<file path="config.mk">
export PLATFORM = ihp-sg13g2
export DESIGN_NAME = egress_collector
export DESIGN_NICKNAME = d
export VERILOG_FILES = /design/src/rtl/egress_collector.sv
export SDC_FILE = /design/constraint.sdc
export NUM_CORES = 1
export LEC_CHECK = 0
export BUFFER_PORTS_ARGS = -buffer_cell sg13g2_buf_2
export CORE_AREA = 20 20 83 86
export DETAILED_ROUTE_END_ITERATION = 10
export DIE_AREA = 0 0 103 106
export HOLD_SLACK_MARGIN = 0.05
export PLACE_DENSITY = 0.66
export SETUP_SLACK_MARGIN = 0.02
export SLEW_MARGIN = 10
export SYNTH_ARGS = -nofsm -noshare
export SYNTH_HDL_FRONTEND = slang
export SYNTH_SLANG_ARGS = --single-unit
</file>
<file path="constraint.sdc">
create_clock -name clk -period 0.94 [get_ports clk]
set_input_delay 0.094 -clock clk [delete_from_list [all_inputs] [get_ports clk]]
set_output_delay 0.094 -clock clk [all_outputs]
set_load 0.005 [all_outputs]
</file>
<file path="src/rtl/egress_collector.sv">
// egress_collector: drains destination FIFOs D0/D1 with a round-robin
// grant and merges them into one registered valid/ready output stream.
// Each word takes IDLE (pop) -> FETCH (capture) -> HOLD (handshake).
// Optional feature macro: EGRESS_COUNT_EN adds the per-destination
// delivered-word counters; without it count_D0/count_D1 are tied to 0.
module egress_collector #(
  parameter int DATA_WIDTH = 6,
  parameter int CNT_WIDTH  = 8
) (
  input  logic                  clk,
  input  logic                  reset,
  input  logic                  active_in,
  input  logic [DATA_WIDTH-1:0] data_out_D0,
  input  logic [DATA_WIDTH-1:0] data_out_D1,
  input  logic                  empty_fifo_D0,
  input  logic                  empty_fifo_D1,
  input  logic                  out_ready,
  output logic                  D0_pop,
  output logic                  D1_pop,
  output logic [DATA_WIDTH-1:0] data_out,
  output logic                  valid_out,
  output logic                  src_out,
  output logic [CNT_WIDTH-1:0]  count_D0,
  output logic [CNT_WIDTH-1:0]  count_D1
);

  typedef enum logic [1:0] {IDLE, FETCH, HOLD} state_t;

  state_t                state_q, state_d;
  logic                  last_grant_q, last_grant_d;
  logic                  sel_q, sel_d;
  logic [DATA_WIDTH-1:0] data_q, data_d;
  logic                  valid_q, valid_d;
  logic                  src_q, src_d;

  logic eligible;
  logic grant;

  // A pop may only be decided while the link is up and something is queued.
  assign eligible = active_in && !(empty_fifo_D0 && empty_fifo_D1);
  // With both queues occupied the source opposite the previous grant wins;
  // otherwise the only non-empty source wins (empty D0 implies D1).
  assign grant = (!empty_fifo_D0 && !empty_fifo_D1) ? !last_grant_q : empty_fifo_D0;

  // Next-state and pop decode; pops are held low during reset so nothing
  // is drained from the FIFOs while the block is being cleared.
  always_comb begin
    state_d      = state_q;
    last_grant_d = last_grant_q;
    sel_d        = sel_q;
    data_d       = data_q;
    valid_d      = valid_q;
    src_d        = src_q;
    D0_pop       = 1'b0;
    D1_pop       = 1'b0;
    case (state_q)
      IDLE: begin
        if (eligible && !reset) begin
          D0_pop       = !grant;
          D1_pop       = grant;
          last_grant_d = grant;
          sel_d        = grant;
          state_d      = FETCH;
        end
      end
      FETCH: begin
        data_d  = sel_q ? data_out_D1 : data_out_D0;
        src_d   = sel_q;
        valid_d = 1'b1;
        state_d = HOLD;
      end
      HOLD: begin
        if (out_ready) begin
          valid_d = 1'b0;
          state_d = IDLE;
        end
      end
      default: state_d = IDLE;
    endcase
  end

  // State and registered output stage.
  always_ff @(posedge clk) begin
    if (reset) begin
      state_q      <= IDLE;
      last_grant_q <= 1'b1;
      sel_q        <= 1'b0;
      data_q       <= '0;
      valid_q      <= 1'b0;
      src_q        <= 1'b0;
    end else begin
      state_q      <= state_d;
      last_grant_q <= last_grant_d;
      sel_q        <= sel_d;
      data_q       <= data_d;
      valid_q      <= valid_d;
      src_q        <= src_d;
    end
  end

  assign data_out  = data_q;
  assign valid_out = valid_q;
  assign src_out   = src_q;

`ifdef EGRESS_COUNT_EN
  logic [CNT_WIDTH-1:0] cnt0_q, cnt1_q;
  logic                 xfer;

  assign xfer = (state_q == HOLD) && out_ready;

  // Count completed handshakes per source, saturating at all-ones.
  always_ff @(posedge clk) begin
    if (reset) begin
      cnt0_q <= '0;
      cnt1_q <= '0;
    end else if (xfer) begin
      if (!src_q && (cnt0_q != '1)) cnt0_q <= cnt0_q + 1'b1;
      if (src_q && (cnt1_q != '1))  cnt1_q <= cnt1_q + 1'b1;
    end
  end

  assign count_D0 = cnt0_q;
  assign count_D1 = cnt1_q;
`else
  assign count_D0 = '0;
  assign count_D1 = '0;
`endif

endmodule

</file>
[Yosys cells after proc, flatten, opt, wreduce, memory -nomap -nowiden]
Index checks and enable logic that the tools add are counted.
Cells by class
  equal/unequal tests: 4
  reductions and logical operators: 15
  multiplexer cells: 11
Operators by type and width (number)
  1-bit zero test: 6
  1-bit 2-to-1 mux: 6
  6-bit 2-to-1 mux: 1
  2-bit one-hot mux with 3 select lines: 1
  2-bit AND reduction: 3
  1-bit logical AND: 4
  2-bit 2-to-1 mux: 2
  2-bit inequality test, second input constant: 2
  2-bit by 1-bit equality test with 1-bit output, second input constant: 1
  2-bit equality test, second input constant: 1
  2-bit zero test: 1
  1-bit one-hot mux with 2 select lines: 1
  2-bit nonzero test: 1
Storage, ports and cells
  register bits: 12
  input bits: 18

[Depth between registers and ports, before layout]
Gate-level depths: netlist (run 1).
  depth after elaboration: 6
  mapped depth: 4
  depth with buffers taken out: 4

[Worst setup path before layout (run 1)]
No wires, ideal clock.
  path type: register -> register
  from: register state_q[1]
  to: register last_grant_q
  setup time: 121 ps
  arrival: 651 ps
  cell stages (with the launch flop): 5
  slack: 168 ps
  period minus slack after synthesis: 772 ps
  required time: 819 ps
  cells stage by stage: dfrbpq_1 -> or2_1 -> or3_1 -> a221oi_1 -> inv_1
Between the ends
  cells in the longest elaborated chain, start to end: 2
Ends and longest elaborated chain
  from (decl): RTL line 29  | state_t state_q, state_d;
  from (signal assigned): RTL line 92  | state_q <= state_d;
  2-bit zero test: RTL line 56  | case (state_q)
  2-bit AND reduction (no source line)
  to (signal assigned): RTL line 93  | last_grant_q <= last_grant_d;
  to (decl): RTL line 30  | logic last_grant_q, last_grant_d;
No other way between the ends.
A chain may end at the register's enable or synchronous reset.

[Worst setup path in the final report (run 1)]
  from: register state_q[0]
  to: output D0_pop
Between the ends
  cells in the longest elaborated chain, start to end: 2
Ends and longest elaborated chain
  2-bit zero test: RTL line 56
  1-bit 2-to-1 mux: RTL line 56
  to (decl): RTL line 18  | output logic D0_pop,
No other way between the ends.

==> results of run 1 <==
sequential cells by signal, summed over array words and instances (netlist names):
name / flops
src_out: 1
last_grant_q: 1
data_out: 6
state_q: 2
sel_q: 1
valid_out: 1
metal layers:
metal / routed length, µm / GRT usage (%) / up-vias
Metal5: 0 / 0 / -
Metal4: 14 / 0 / 0
Metal3: 1320 / 6.16 / 4
Metal2: 1610 / 10.2 / 257
Metal1: - / - / 321
synthesized netlist by cell type, drive strengths merged:
library cell  count  share of area (%)
or3               1                1.0
nand2             4                2.4
tiehi             1               0.59
or2               1               0.74
nor4              1               0.89
buf              18                 11
a221oi            1                1.2
dfrbpq           12                 48
nor2b             4                3.3
mux2              6                8.9
inv               1               0.45
nand2b            3                2.7
and2              1               0.74
nor3              7                5.2
a21oi             3                2.2
nor2             16                9.5
tielo             1               0.59
o21ai             1               0.74
timing repair:
item                       in CTS  in global routing
pin swaps                       3                  4
setup buffers                   3                  2
setup endpoints to repair       2                  4
cloned                          0                  0
gates resized for setup         3                  2
worst min path at each step:
| stage | startpoint | end | slack [ps] | depth (start not counted) |
|---|---|---|---|---|
| global placement | reset | sel_q | 270 | 2 |
| floorplan | reset | last_grant_q | 200 | 2 |
| global route | reset | src_out | 80 | 2 |
| CTS | reset | src_out | 90 | 2 |
| detailed placement | reset | src_out | 280 | 2 |
| finish | reset | src_out | 90 | 2 |
cells by family (layout without fill, tap and decap cells):
logic type | count (synthesis) | in the layout | synth area share (%)
AO/OA/AOI/OAI | 5 | 5 | 4.15
buffers and inverters | 19 | 37 | 11.3
flip-flops | 12 | 12 | 48.1
multiplexers | 6 | 6 | 8.90
other | 2 | 28 | 1.19
AND/OR/NAND/NOR | 38 | 38 | 26.4
where the power goes:
| group | total (µW) | internal [µW] | switching [µW] |
|---|---|---|---|
| clock | 174 | 64.2 | 110 |
| combinational | 132 | 67.0 | 65.5 |
| sequential | 727 | 716 | 11.1 |
| total | 1030 | 847 | 186 |
worst reg2reg max path, stage delays in order, from the launching register on:
cell and delay (ps):
dfrbpq_2 200, or2_1 140, or3_1 160, buf_1 80
a221oi_1 140, inv_1 50
stage by stage:
step                      cell area (µm²)  util [%]
after floorplan                      1410         -
after global placement               1530      40.6
after detailed placement             1530      40.6
after CTS                            1590      42.3
after global routing                 1620      42.9
final                                1620      42.9
area by class of cell:
cell class	instances	area share [%]
sequential	12	36.5
multi-input combinational	49	31.1
timing repair buffer	33	17.8
tie	28	12.6
clock buffer	3	1.68
inverter	1	0.336
==> flow_metrics.py, run 1 <==
metrics = {
    "place": {
        "hpwl_mm": 2.39,
        "place_ws_ps": 97.8,
        "dpl.cell_count": 118,
        "portBuffers": 27,
        "gp_congestion": 0.566,
    },
    "run": {
        "cap_violations": 0,
    },
    "final_layout": {
        "syn2layout_area_growth_pct": 32.3,
        "most-common-layout-cells": "30 x buf_2, 16 x tielo, 15 x nor2_1",
        "stdcell_count": 126,
        "drive_above_1_share_pct": 29.4,
        "multi_input_area_um2": 503,
        "fill_cells": 260,
        "layout.nets": 146,
        "seq_area_um2": 591,
        "mostFrequentLayoutCell": "buf_2",
        "n_antenna_cell": 0,
    },
    "worst_setup_path": {
        "crit_end": "D0_pop",
        "critPathTopFamily": "simple AND/OR/NAND/NOR gates",
        "reg2reg_to": "last_grant_q",
        "crit_start": "state_q[0]",
        "worstPathMaxFanout": 3,
        "reg2reg_from": "state_q[0]",
        "arrival_ps": 800,
        "crit_type": "reg2out",
        "cp_cell_sequence": "or2_1, or3_1, nor2_2, buf_2",
        "crit_cells": 4,
        "crit_path_end_kind": "primary output",
        "rr_worst_depth": 5,
        "crit_required_ps": 850,
        "critical_path.slowest_cell": "dfrbpq_2",
        "cp_slowest_stage_delay_ps": 200,
        "path_buf_inv": 1,
        "cp-start-kind": "register",
        "r2r_slack_ps": 70,
    },
    "clocking": {
        "clock_path_buffers": 2,
        "cts_buffers": 3,
        "cts_tree": "built",
        "cts.sinks": 12,
        "cts.clk_slew.worst_paths_ps": 70,
        "cts_root_buf": "buf_2",
        "htreeDepth": 1,
        "cts_hold_buffers": 0,
        "clk_latency_ps": 170,
    },
    "timing": {
        "fmax_mhz": 1120,
        "drv_fanout": 0,
        "maxSlewHeadroom_pct": 91.6,
        "tightest_slew_ps": 210,
        "clock_skew_ps": 3.66,
        "holdWs_ps": 90.0,
        "fin_ws_ps": 50.4,
        "post-route-period-util_pct": 94.6,
        "finalSetupViolCount": 0,
        "grt_setup_unrepaired": "true",
        "period_minus_slack_ps": 890,
        "tns_ps": 0,
        "hold_viol_final": 0,
        "finalMaxSlewViolations": 0,
    },
    "power": {
        "p_per_area_nw_per_um2": 638,
        "total_power_uw": 1030,
        "max-vdd-ir-drop_mv": 4.06,
        "leakage_uw": 0.136,
    },
    "global_route": {
        "grt_pass1_wl_mm": 4.46,
        "grt_pass1_vias": 628,
        "grt_max_degree": 9,
        "grt.overflow.total": 0,
        "grt_usage_pct": 3.93,
        "antenna_found_initial": 0,
    },
    "logic_synthesis": {
        "ys_warn_count": 1,
        "syn_inst": 82,
        "synth.distinct_cells": 21,
        "synth_area_um2": 1220,
        "avgSynthCellArea_um2": 14.9,
        "synth-seq-area-share_pct": 48.1,
        "ys_ff_latch": 12,
    },
    "route": {
        "ant_nets": 0,
        "drt_iter0_drc": 10,
        "viasPerCell": 4.62,
        "wl_mm": 2.94,
        "num_vias": 582,
        "route.detailed.drc": 0,
        "firstDrtPassIters": 4,
        "routedWlPerCell_um": 23.3,
    },
    "floorplan": {
        "ios": 44,
        "chipHeight_um": 106,
        "start_util_pct": 32.4,
        "rows": 16,
        "fp.dieW_um": 103,
        "core_area_um2": 3770,
        "nWellTaps": 0,
        "die_area_um2": 10900,
    },
    "worst_hold_path": {
        "hold_path.class": "in2reg",
    },
    "outcome": {
        "outcome": "completed",
    },
}
Note: power is estimated with default switching activity, not from simulation.
==> run 2: changes to the inputs <==
- BUFFER_PORTS_ARGS: -buffer_cell sg13g2_buf_2 -> unset
- DONT_BUFFER_PORTS: unset -> 1
- PLACE_DENSITY: 0.66 -> 0.53
==> run 2 against run 1 <==
  * Count of clock-buffer cells in the layout unchanged
  * Non-clock buffer count down 26
  * Worst setup slack better by 24 ps
  * Clock power down 6%
  * Critical path type unchanged
  * Largest power group unchanged
==> flow_metrics.py, run 2 (synthesis gave the netlist of run 1 again) <==
metrics = {
    "outcome": {
        "outcome": "completed",
    },
    "timing": {
        "tightest_slew_ps": 237,
        "finalSetupViolCount": 0,
        "maxSlewHeadroom_pct": 90.5,
        "fmax_mhz": 1160,
        "tns_ps": 0,
        "finalMaxSlewViolations": 0,
        "post-route-period-util_pct": 92.1,
        "drv_fanout": 0,
        "hold_viol_final": 0,
        "grt_setup_unrepaired": "true",
        "period_minus_slack_ps": 866,
        "clock_skew_ps": 5.03,
    },
    "clocking": {
        "cts.sinks": 12,
        "cts_buffers": 3,
        "clock_path_buffers": 2,
        "clk_latency_ps": 170,
        "cts_root_buf": "buf_2",
        "cts.clk_slew.worst_paths_ps": 70,
        "htreeDepth": 1,
        "cts_tree": "built",
    },
    "final_layout": {
        "n_antenna_cell": 0,
        "drive_above_1_share_pct": 9.00,
        "most-common-layout-cells": "16 x tielo, 15 x nor2_1, 12 x tiehi",
        "syn2layout_area_growth_pct": 13.9,
        "largest_reg_flops": 6,
        "multi_input_area_um2": 497,
        "seq_area_um2": 591,
        "mostFrequentLayoutCell": "tielo",
        "fill_cells": 250,
        "layout.nets": 120,
        "final_util_pct": 36.9,
    },
    "route": {
        "wl_metal2_mm": 1.25,
        "routedWlPerCell_um": 25.6,
        "drt_iter0_drc": 18,
        "firstDrtPassIters": 3,
        "ant_nets": 0,
        "viasPerCell": 4.74,
        "num_vias": 474,
        "route.metal3.wl_mm": 1.31,
        "wl_mm": 2.56,
        "dr_wl_metal4_um": 0,
        "route.detailed.drc": 0,
    },
    "worst_setup_path": {
        "crit_required_ps": 850,
        "rr_worst_depth": 4,
        "reg2reg_from": "state_q[1]",
        "arrival_ps": 770,
        "cp-start-kind": "register",
        "crit_type": "reg2out",
        "worstPathMaxFanout": 4,
        "r2r_slack_ps": 100,
        "reg2reg_to": "last_grant_q",
        "crit_path_end_kind": "primary output",
    },
    "worst_hold_path": {
        "hold_start": "empty_fifo_D0",
        "hold_depth": 2,
        "hold_end": "state_q[0]",
        "hold_path.class": "in2reg",
    },
    "place": {
        "hpwl_mm": 2.10,
        "portBuffers": 0,
        "gp_congestion": 0.526,
    },
    "floorplan": {
        "chipHeight_um": 106,
        "die_area_um2": 10900,
        "rows": 16,
        "ios": 44,
        "start_util_pct": 32.4,
        "nWellTaps": 0,
        "core_area_um2": 3770,
        "fp.dieW_um": 103,
    },
    "global_route": {
        "grt_pass1_vias": 568,
        "grt_max_degree": 12,
        "grt_pass1_wl_mm": 3.88,
        "grt_usage_pct": 3.42,
        "antenna_found_initial": 0,
        "grt.overflow.total": 0,
    },
    "power": {
        "p_per_area_nw_per_um2": 708,
        "max-vdd-ir-drop_mv": 3.81,
        "leakage_uw": 0.151,
    },
    "run": {
        "cap_violations": 0,
    },
}
run 2: cell count changes in the layout (fill, tap and decap cells not counted):
cell	previous run	this run
buf_2	30	3
dlygate4sd3_1	0	2
buf_1	6	5
nand2b_1	1	2
nand2b_2	2	1
run 2: per-stage QoR:
stage                     total power (µW)  setup slack, ps  area, µm²  hold WS, ps  std cells
after global routing                  1030             1.98       1390         53.1        100
after floorplan                        818              168       1410          197        108
after detailed placement               818              125       1290          155         92
final                                  987             74.5       1390         59.2        100
after global placement                 817              129       1290          154         92
after CTS                              991             20.0       1360         51.9         97
run 2: worst max path at each step:
stage                    to       start  slack (ps)
4_1_cts              D0_pop  state_q[1]          20
5_1_grt          state_q[1]  state_q[1]           2
6_report             D0_pop  state_q[1]          70
3_5_place_dp   last_grant_q  state_q[1]         120
3_3_place_gp   last_grant_q  state_q[1]         130
2_1_floorplan  last_grant_q  state_q[1]         170
run 2: area by class of cell:
type | instances | share of cell area [%]
tie | 28 | 14.6
multi-input combinational | 49 | 35.7
sequential | 12 | 42.4
timing repair buffer | 7 | 4.95
inverter | 1 | 0.391
clock buffer | 3 | 1.95
run 2: timing repair:
item | in CTS | in global routing
gates resized for setup | 1 | 3
hold buffers | 2 | 0
endpoints found under the hold margin | 12 | 0
endpoints found under the setup margin | 1 | 4
pin swaps | 0 | 2
setup buffers | 0 | 3
cloned | 0 | 0
run 2: where the power goes:
part           internal (µW)  switching, µW
registers                717           15.0
logic                   41.3           49.4
clock network           64.0            100
run 2: metal layers:
metal   GRT usage [%]  up-vias  part of all wire [%]
Metal2           7.40      204                    49
Metal3           6.39        0                    51
Metal5              0        -                     0
Metal1              -      270                     -
Metal4              0        0                     0
run 2: worst max-delay path: stages, from the launching register on:
cell	delay, ps
dfrbpq_2	210
or2_1	130
or3_1	190
nor2_2	70
==> run 3: changes to the inputs <==
- CTS_BUF_LIST: unset -> sg13g2_buf_8
==> run 3 against run 2 <==
  * Critical path depth unchanged
  * Clock skew decreased by 4.8 ps
  * Sequential power increased by 1%
  * Fmax increased by 2.1%
  * Sequential cell count unchanged
  * Design area increased by 0.39%
  * Clock power increased by 110%
  * Via count decreased by 1.7%
  * First-iteration DRC count increased by 22%
  * Utilization increased by 0.14 points
  * Final cell count decreased by 3.0%
==> flow_metrics.py, run 3 (synthesis gave the netlist of run 1 again) <==
metrics = {
    "clocking": {
        "htreeDepth": 1,
        "cts.sinks": 12,
        "cts_buffers": 3,
        "cts.clk_slew.worst_paths_ps": 30,
        "clk_latency_ps": 120,
        "cts_root_buf": "buf_8",
        "clock_path_buffers": 2,
        "postCtsSetupBuffers": 0,
        "cts_tree": "built",
    },
    "run": {
        "cap_violations": 0,
    },
    "final_layout": {
        "largest_reg_flops": 6,
        "most-common-layout-cells": "16 x nor2_1, 16 x tielo, 12 x dfrbpq_1, 12 x tiehi, 7 x nor3_1",
        "n_antenna_cell": 0,
        "stdcell_count": 97,
        "drive_above_1_share_pct": 6.19,
        "layout.nets": 117,
        "syn2layout_area_growth_pct": 14.4,
    },
    "global_route": {
        "grt_pass1_vias": 550,
        "grt_usage_pct": 3.42,
        "antenna_found_initial": 0,
        "grt.overflow.total": 0,
        "grt_max_degree": 11,
        "grt_pass1_wl_mm": 3.84,
    },
    "floorplan": {
        "ios": 44,
        "core_area_um2": 3770,
        "start_util_pct": 32.4,
        "fp.dieW_um": 103,
        "rows": 16,
        "die_area_um2": 10900,
        "chipHeight_um": 106,
        "nWellTaps": 0,
    },
    "worst_setup_path": {
        "worstPathMaxFanout": 6,
        "crit_required_ps": 850,
        "cp-start-kind": "register",
        "arrival_ps": 750,
        "crit_type": "reg2out",
        "crit_path_end_kind": "primary output",
        "rr_worst_depth": 4,
    },
    "worst_hold_path": {
        "hold_depth": 2,
        "hold_path.class": "in2reg",
    },
    "route": {
        "viasPerCell": 4.80,
        "firstDrtPassIters": 4,
        "wl_mm": 2.57,
        "ant_nets": 0,
        "routedWlPerCell_um": 26.4,
        "drt_iter0_drc": 22,
        "num_vias": 466,
        "route.detailed.drc": 0,
    },
    "place": {
        "gp_congestion": 0.526,
        "dpl.cell_count": 92,
        "portBuffers": 0,
        "hpwl_mm": 2.10,
    },
    "timing": {
        "clock_skew_ps": 0.276,
        "finalMaxSlewViolations": 0,
        "hold_viol_final": 0,
        "maxSlewHeadroom_pct": 91.7,
        "fmax_mhz": 1180,
        "holdWs_ps": 72.0,
        "grt_setup_unrepaired": "true",
        "tns_ps": 0,
        "finalSetupViolCount": 0,
        "tightest_slew_ps": 209,
        "post-route-period-util_pct": 90.2,
        "period_minus_slack_ps": 848,
        "drv_fanout": 0,
    },
    "power": {
        "total_power_uw": 1170,
        "p_per_area_nw_per_um2": 839,
        "max-vdd-ir-drop_mv": 5.37,
        "leakage_uw": 0.150,
    },
    "outcome": {
        "outcome": "completed",
    },
}
## run 3: through the flow
step                      worst slack, ps  util, %  area, µm²
after floorplan                       168        -       1410
after detailed placement              125     34.3       1290
after CTS                            64.0     36.6       1380
final                                92.4     37.1       1400
after global routing                 11.7     37.1       1400
after global placement                129     34.3       1290
## run 3: timing repair
| item | in CTS | in global routing |
|---|---|---|
| setup endpoints to repair | 0 | 1 |
| hold buffers | 1 | 0 |
| hold endpoints to repair | 10 | 0 |
| resized for setup | 0 | 1 |
## run 3: worst max-delay path, stage by stage, from the launching register on
cell      delay [ps]
dfrbpq_1         210
or2_1            150
or3_1            170
nor2_1           110
## run 3: worst paths after layout
path / from / to / slack [ps]
worst max-delay path: state_q[1] / D0_pop / 90
worst min-delay path: reset / last_grant_q / 70
worst max register to register: state_q[1] / last_grant_q / 100
worst min register to register: state_q[0] / valid_out / 330
## run 3: layout make-up
cell class,count,area (µm²)
inverters,1,5.44
repair buffers,4,38.1
multi-input cells,49,494
clock buffers,3,70.8
fillers,251,2380
tie cells,28,203
flip-flops and latches,12,588
## run 3: where the power goes
group,internal (µW),switching [µW],total [µW]
combinational,37.7,46.1,83.8
sequential,723,16.6,739
clock,235,116,351
## run 3: per-layer routing
layer / share of wire, % / GRT usage, % / wire, µm
Metal2: 48 / 7.49 / 1240
Metal3: 52 / 6.32 / 1320
Metal4: 0.23 / 0 / 6
Metal5: 0 / 0 / 0
